## src/rtl/com_sprom_rd_stream.sv

```systemverilog
// com_sprom_rd_stream: sweeps a ROM address window and streams the words out with last-beat marking
module com_sprom_rd_stream #(
  parameter int DATA_W = 32,
  parameter int DEPTH = 64,
  parameter int RD_LAT = 1,
  parameter int FIFO_DEP = 4,
  localparam int ADDR_W = $clog2(DEPTH),
  localparam int LEN_W = $clog2(DEPTH + 1),
  localparam int CW = $clog2(FIFO_DEP + 1),
  localparam int PW = (FIFO_DEP > 1) ? $clog2(FIFO_DEP) : 1
) (
  input  logic              clk,
  input  logic              rst,
  input  logic              start,
  input  logic [ADDR_W-1:0] base,
  input  logic [LEN_W-1:0]  len,
  input  logic              abort,
  output logic              busy,
  output logic              done,
  output logic              rom_rd_en,
  output logic [ADDR_W-1:0] rom_addr,
  input  logic [DATA_W-1:0] rom_data,
  output logic              o_vld,
  input  logic              o_rdy,
  output logic [DATA_W-1:0] o_data,
  output logic              o_last
);
  typedef enum logic [1:0] {IDLE, ISSUE, DRAIN, DONE} state_t;
  state_t state, nxt;
  logic [LEN_W-1:0] len_r, issued, beats;
  logic [ADDR_W-1:0] cur_addr;
  logic [RD_LAT-1:0] sr;
  logic [CW-1:0] inflight, fifo_cnt;
  logic [PW-1:0] wptr, rptr;
  logic [DATA_W-1:0] mem [FIFO_DEP];
  logic accept, flush, credit, wr, rd;
  assign accept = state == IDLE && start && !abort;
  assign flush = abort && (state == ISSUE || state == DRAIN);
  // a slot being drained this cycle is already free for a read landing RD_LAT cycles later
  assign credit = {1'b0, inflight} + {1'b0, fifo_cnt} < (CW+1)'(FIFO_DEP) + (CW+1)'(rd);
  assign rom_rd_en = state == ISSUE && !abort && issued < len_r && credit;
  assign rom_addr = cur_addr;
  assign wr = sr[RD_LAT-1];
  assign o_vld = fifo_cnt != '0;
  assign rd = o_vld && o_rdy;
  assign o_data = o_vld ? mem[rptr] : '0;
  assign o_last = o_vld && beats == len_r - LEN_W'(1);
  assign busy = state != IDLE;
  assign done = state == DONE;
  always_comb begin
    nxt = state == IDLE  ? (accept ? (len == '0 ? DONE : ISSUE) : IDLE)
        : state == DONE  ? IDLE
        : flush          ? DONE
        : state == ISSUE ? (rom_rd_en && issued == len_r - LEN_W'(1) ? DRAIN : ISSUE)
        : (rd && o_last ? DONE : DRAIN);
  end
  always_ff @(posedge clk or posedge rst) begin
    if (rst) begin
      state <= IDLE;
      len_r <= '0;
      issued <= '0;
      beats <= '0;
      cur_addr <= '0;
      sr <= '0;
      inflight <= '0;
      fifo_cnt <= '0;
      wptr <= '0;
      rptr <= '0;
    end else begin
      state <= nxt;
      if (accept) begin
        len_r <= len;
        cur_addr <= base;
        issued <= '0;
        beats <= '0;
      end else begin
        if (rom_rd_en) begin
          cur_addr <= cur_addr == ADDR_W'(DEPTH - 1) ? '0 : cur_addr + ADDR_W'(1);
          issued <= issued + LEN_W'(1);
        end
        if (rd) beats <= beats + LEN_W'(1);
      end
      if (flush) begin
        sr <= '0;
        inflight <= '0;
        fifo_cnt <= '0;
        wptr <= '0;
        rptr <= '0;
      end else begin
        assert (!(wr && !rd && fifo_cnt == CW'(FIFO_DEP)));
        sr <= RD_LAT'({sr, rom_rd_en});
        inflight <= inflight + CW'(rom_rd_en) - CW'(wr);
        fifo_cnt <= fifo_cnt + CW'(wr) - CW'(rd);
        if (wr) wptr <= wptr == PW'(FIFO_DEP - 1) ? '0 : wptr + PW'(1);
        if (rd) rptr <= rptr == PW'(FIFO_DEP - 1) ? '0 : rptr + PW'(1);
      end
    end
  end
  always_ff @(posedge clk) begin
    if (wr && !flush) mem[wptr] <= rom_data;
  end
endmodule

```

## config.mk

```make
export PLATFORM = asap7
export DESIGN_NAME = com_sprom_rd_stream
export DESIGN_NICKNAME = d
export VERILOG_FILES = /design/src/rtl/com_sprom_rd_stream.sv
export SDC_FILE = /design/constraint.sdc
export NUM_CORES = 1
export LEC_CHECK = 0
export ABC_AREA = 1
export BUFFER_PORTS_ARGS = -buffer_cell BUFx2_ASAP7_75t_R
export CAP_MARGIN = 20
export CORE_MARGIN = 1
export CORE_UTILIZATION = 35
export CORNER = TC
export DETAILED_ROUTE_END_ITERATION = 7
export PLACE_DENSITY = 0.54
export SLEW_MARGIN = 20
export SYNTH_ARGS = -nofsm -noshare
export SYNTH_HDL_FRONTEND = slang
export SYNTH_SLANG_ARGS = --single-unit
```

## constraint.sdc

```tcl
# times in ps, capacitances in fF
create_clock -name clk -period 450 [get_ports clk]
set_input_delay 45 -clock clk [delete_from_list [all_inputs] [get_ports clk]]
set_output_delay 45 -clock clk [all_outputs]
set_load 5 [all_outputs]
```

==> metrics.cfg <==
[status]
status=finished, final reports clean

[cts]
htreeDepth=4
cts_tree=done
cts_buffers=17
clk_pin_slew_ps=17
cts_root_buffer=BUFx4
clock_latency_ps=86
clock_path_buffers=2
cts.sinks=168

[routing]
vias=8746
first_pass_iters=3
avgRoutedWirePerCell_um=1.96
ant_nets=0
drt-initial-drc-count=131
routed-wl-m4_um=164
wl_m3_um=1180
routed_wl_um=2580
wirelength_m2_um=1160
viasPerCell=6.66
drc=0

[finish]
fin_nets=1217
layout.area.seq_um2=52.5
antenna_cells=0
syn_to_final_growth_pct=17.9
nFillCells=1873
final_cell_mix=AO21x1, BUFx2, DFFHQNx1, NAND2x1, NOR2x1
mostFrequentLayoutCell=AO21x1
utilization_pct=42.1
multi_input_area_um2=65.2
drive_gt1_share_pct=32.6

[global_route]
overflow=0
grt_first_pass_wirelength_um=4080
grtUsageTotal_pct=7.31
grt_pass1_vias=8176
grt_max_degree=67

[timing]
rsz0062_at_grt=no
timing.final.crit_share_pct=93.9
hold_viol=0
max_freq_mhz=2370
period_minus_slack_ps=422
worst_pin_slew_ps=186
slew-limit-headroom_pct=41.9
drv_slew=0
setup_tns_ps=0
finalClockSkew_ps=5.33
finalSetupViolCount=0

[floorplan]
die_area_um2=439
core_um2=352
rows=69
initial_core_util_pct=35.7
io_pins=93
fp.dieW_um=21.0
die_h_um=21.0

[synthesis]
syn-mean-instance-area_um2=0.132
ys_ff_latch=168
ys_types=32
seq_area_frac_synth_pct=41.7
syn_area_um2=126
synth_cells=951
ys_warn_count=1

[setup_path]
worst-path-max-fanout=9
critPathKind=reg2out
start_kind=register
critPathRequiredTime_ps=405
end_kind=output pin
cp.arrival_ps=377

[run]
drv_cap=0

[placed_design]
dp.final_hpwl_um=1600
portBuffers=92
gp_congestion=0.569

[min_path]
holdCritPathClass=in2reg

[power_and_ir_drop]
max-vdd-ir-drop_v=0.00478
p_leak_uw=0.119
pwr_density_cell_nw_per_um2=16100

==> kinds of logic (layout without fill, tap and decap cells) <==
family / Yosys count / in the layout / share of synthesized area, %
AO/OA/AOI/OAI: 359 / 359 / 27.6
buffers and inverters: 119 / 304 / 6.42
other: 1 / 40 / 0.0348
AND/OR/NAND/NOR: 276 / 276 / 20.6
XOR/XNOR: 25 / 25 / 3.19
adder cells (fa/ha/maj): 3 / 3 / 0.487
flip-flops: 168 / 168 / 41.7
==> timing repair <==
item                                    4_1_cts  5_1_grt
endpoints found under the hold margin       160        5
pin swaps                                     0        3
gates resized for setup                       1        5
endpoints found under the setup margin        2        2
hold buffers                                 94        3
setup buffers                                 2       13
==> state kept, by name, indices dropped and copies added, names as in the netlist <==
| register | flops |
|---|---|
| beats | 7 |
| len_r | 7 |
| sr | 1 |
| rom_addr | 6 |
| issued | 7 |
| rptr | 2 |
| mem | 128 |
| fifo_cnt | 3 |
| wptr | 2 |
| inflight | 3 |
| state | 2 |
==> cells in the mapped netlist, drive strengths merged <==
cell type	instances	area [µm²]
OA21	73	7.45
OR5	1	0.117
AO21	213	18.6
BUF	65	5.70
NAND3	9	1.44
OR3	9	0.787
DFFASRHQN	40	15.2
XNOR2	5	0.802
NOR2	104	9.45
AOI211	1	0.175
INV	54	2.38
AND2	20	1.81
NOR3	4	0.642
AND4	1	0.102
FA	3	0.612
XOR2	20	3.21
NAND2	112	10.1
DFFHQN	128	37.3
AO22	3	0.394
OR4	2	0.204
TIEHI	1	0.0437
AOI21	44	5.13
AND3	14	1.22
AOI22	1	0.146
OAI21	24	2.80
==> through the flow <==
stage	power, µW	worst slack (ps)	area (µm²)	instances	hold slack (ps)
finish	2390	27.6	148	1313	5.08
global route	2480	2.32	148	1313	0.00481
CTS	2390	1.09	147	1298	0.0383
detailed placement	1980	63.9	134	1172	56.7
global placement	1980	72.0	134	1172	56.4
floorplan	1800	49.9	128	990	50.9
==> worst max-delay path: stages (launching register included) <==
cell         delay (ps)
DFFASRHQNx1          78
XOR2x2               45
INVx1                15
AND2x2               24
NAND2x1              13
NOR2x1               17
NOR2x2               17
INVx2                11
NOR2x2               32
BUFx4f               33
==> path summary, 6_finish.rpt <==
| kind | start | end | slack [ps] | cells past startpoint |
|---|---|---|---|---|
| max | len_r[6]$_DFFE_PP0P_ | rom_rd_en | 28 | 9 |
| min | rom_data[10] | mem[2][10]$_DFFE_PP_ | 5 | 3 |
| max reg2reg | inflight[0]$_DFF_PP0_ | inflight[2]$_DFF_PP0_ | 44 | 13 |
| min reg2reg | rom_addr[2]$_DFFE_PP0P_ | rom_addr[2]$_DFFE_PP0P_ | 56 | 1 |
| max in group asynchronous | rst | issued[2]$_DFFE_PP0P_ | 323 | 4 |
| min in group asynchronous | rst | beats[5]$_DFFE_PP0P_ | 13 | 3 |
==> power breakdown <==
part           leakage, µW  internal (µW)  total (µW)  switching (µW)
Clock              0.00744            213         388             175
Sequential          0.0347            622         727             105
Combinational       0.0765            569        1270             701
==> cell type report <==
class	instances	share of cell area, %
clock inverters	6	0.698
clock buffers	24	3.07
well taps	138	2.71
inverters	54	1.63
tie cells	40	1.18
repair buffers	220	11.4
multi-input cells	663	44.0
flip-flops and latches	168	35.4
==> routing by layer <==
| layer | vias to the layer above | track usage, % | share of wire, % |
|---|---|---|---|
| M7 | - | 0.0386 | 0 |
| M6 | 0 | 0 | 0 |
| M5 | 0 | 2.05 | 2.7 |
| M4 | 71 | 2.16 | 6.4 |
| M3 | 307 | 13.8 | 46 |
| M2 | 4837 | 17.8 | 45 |
| M1 | 3531 | - | - |
No activity file was read; power rests on OpenSTA's default activity.
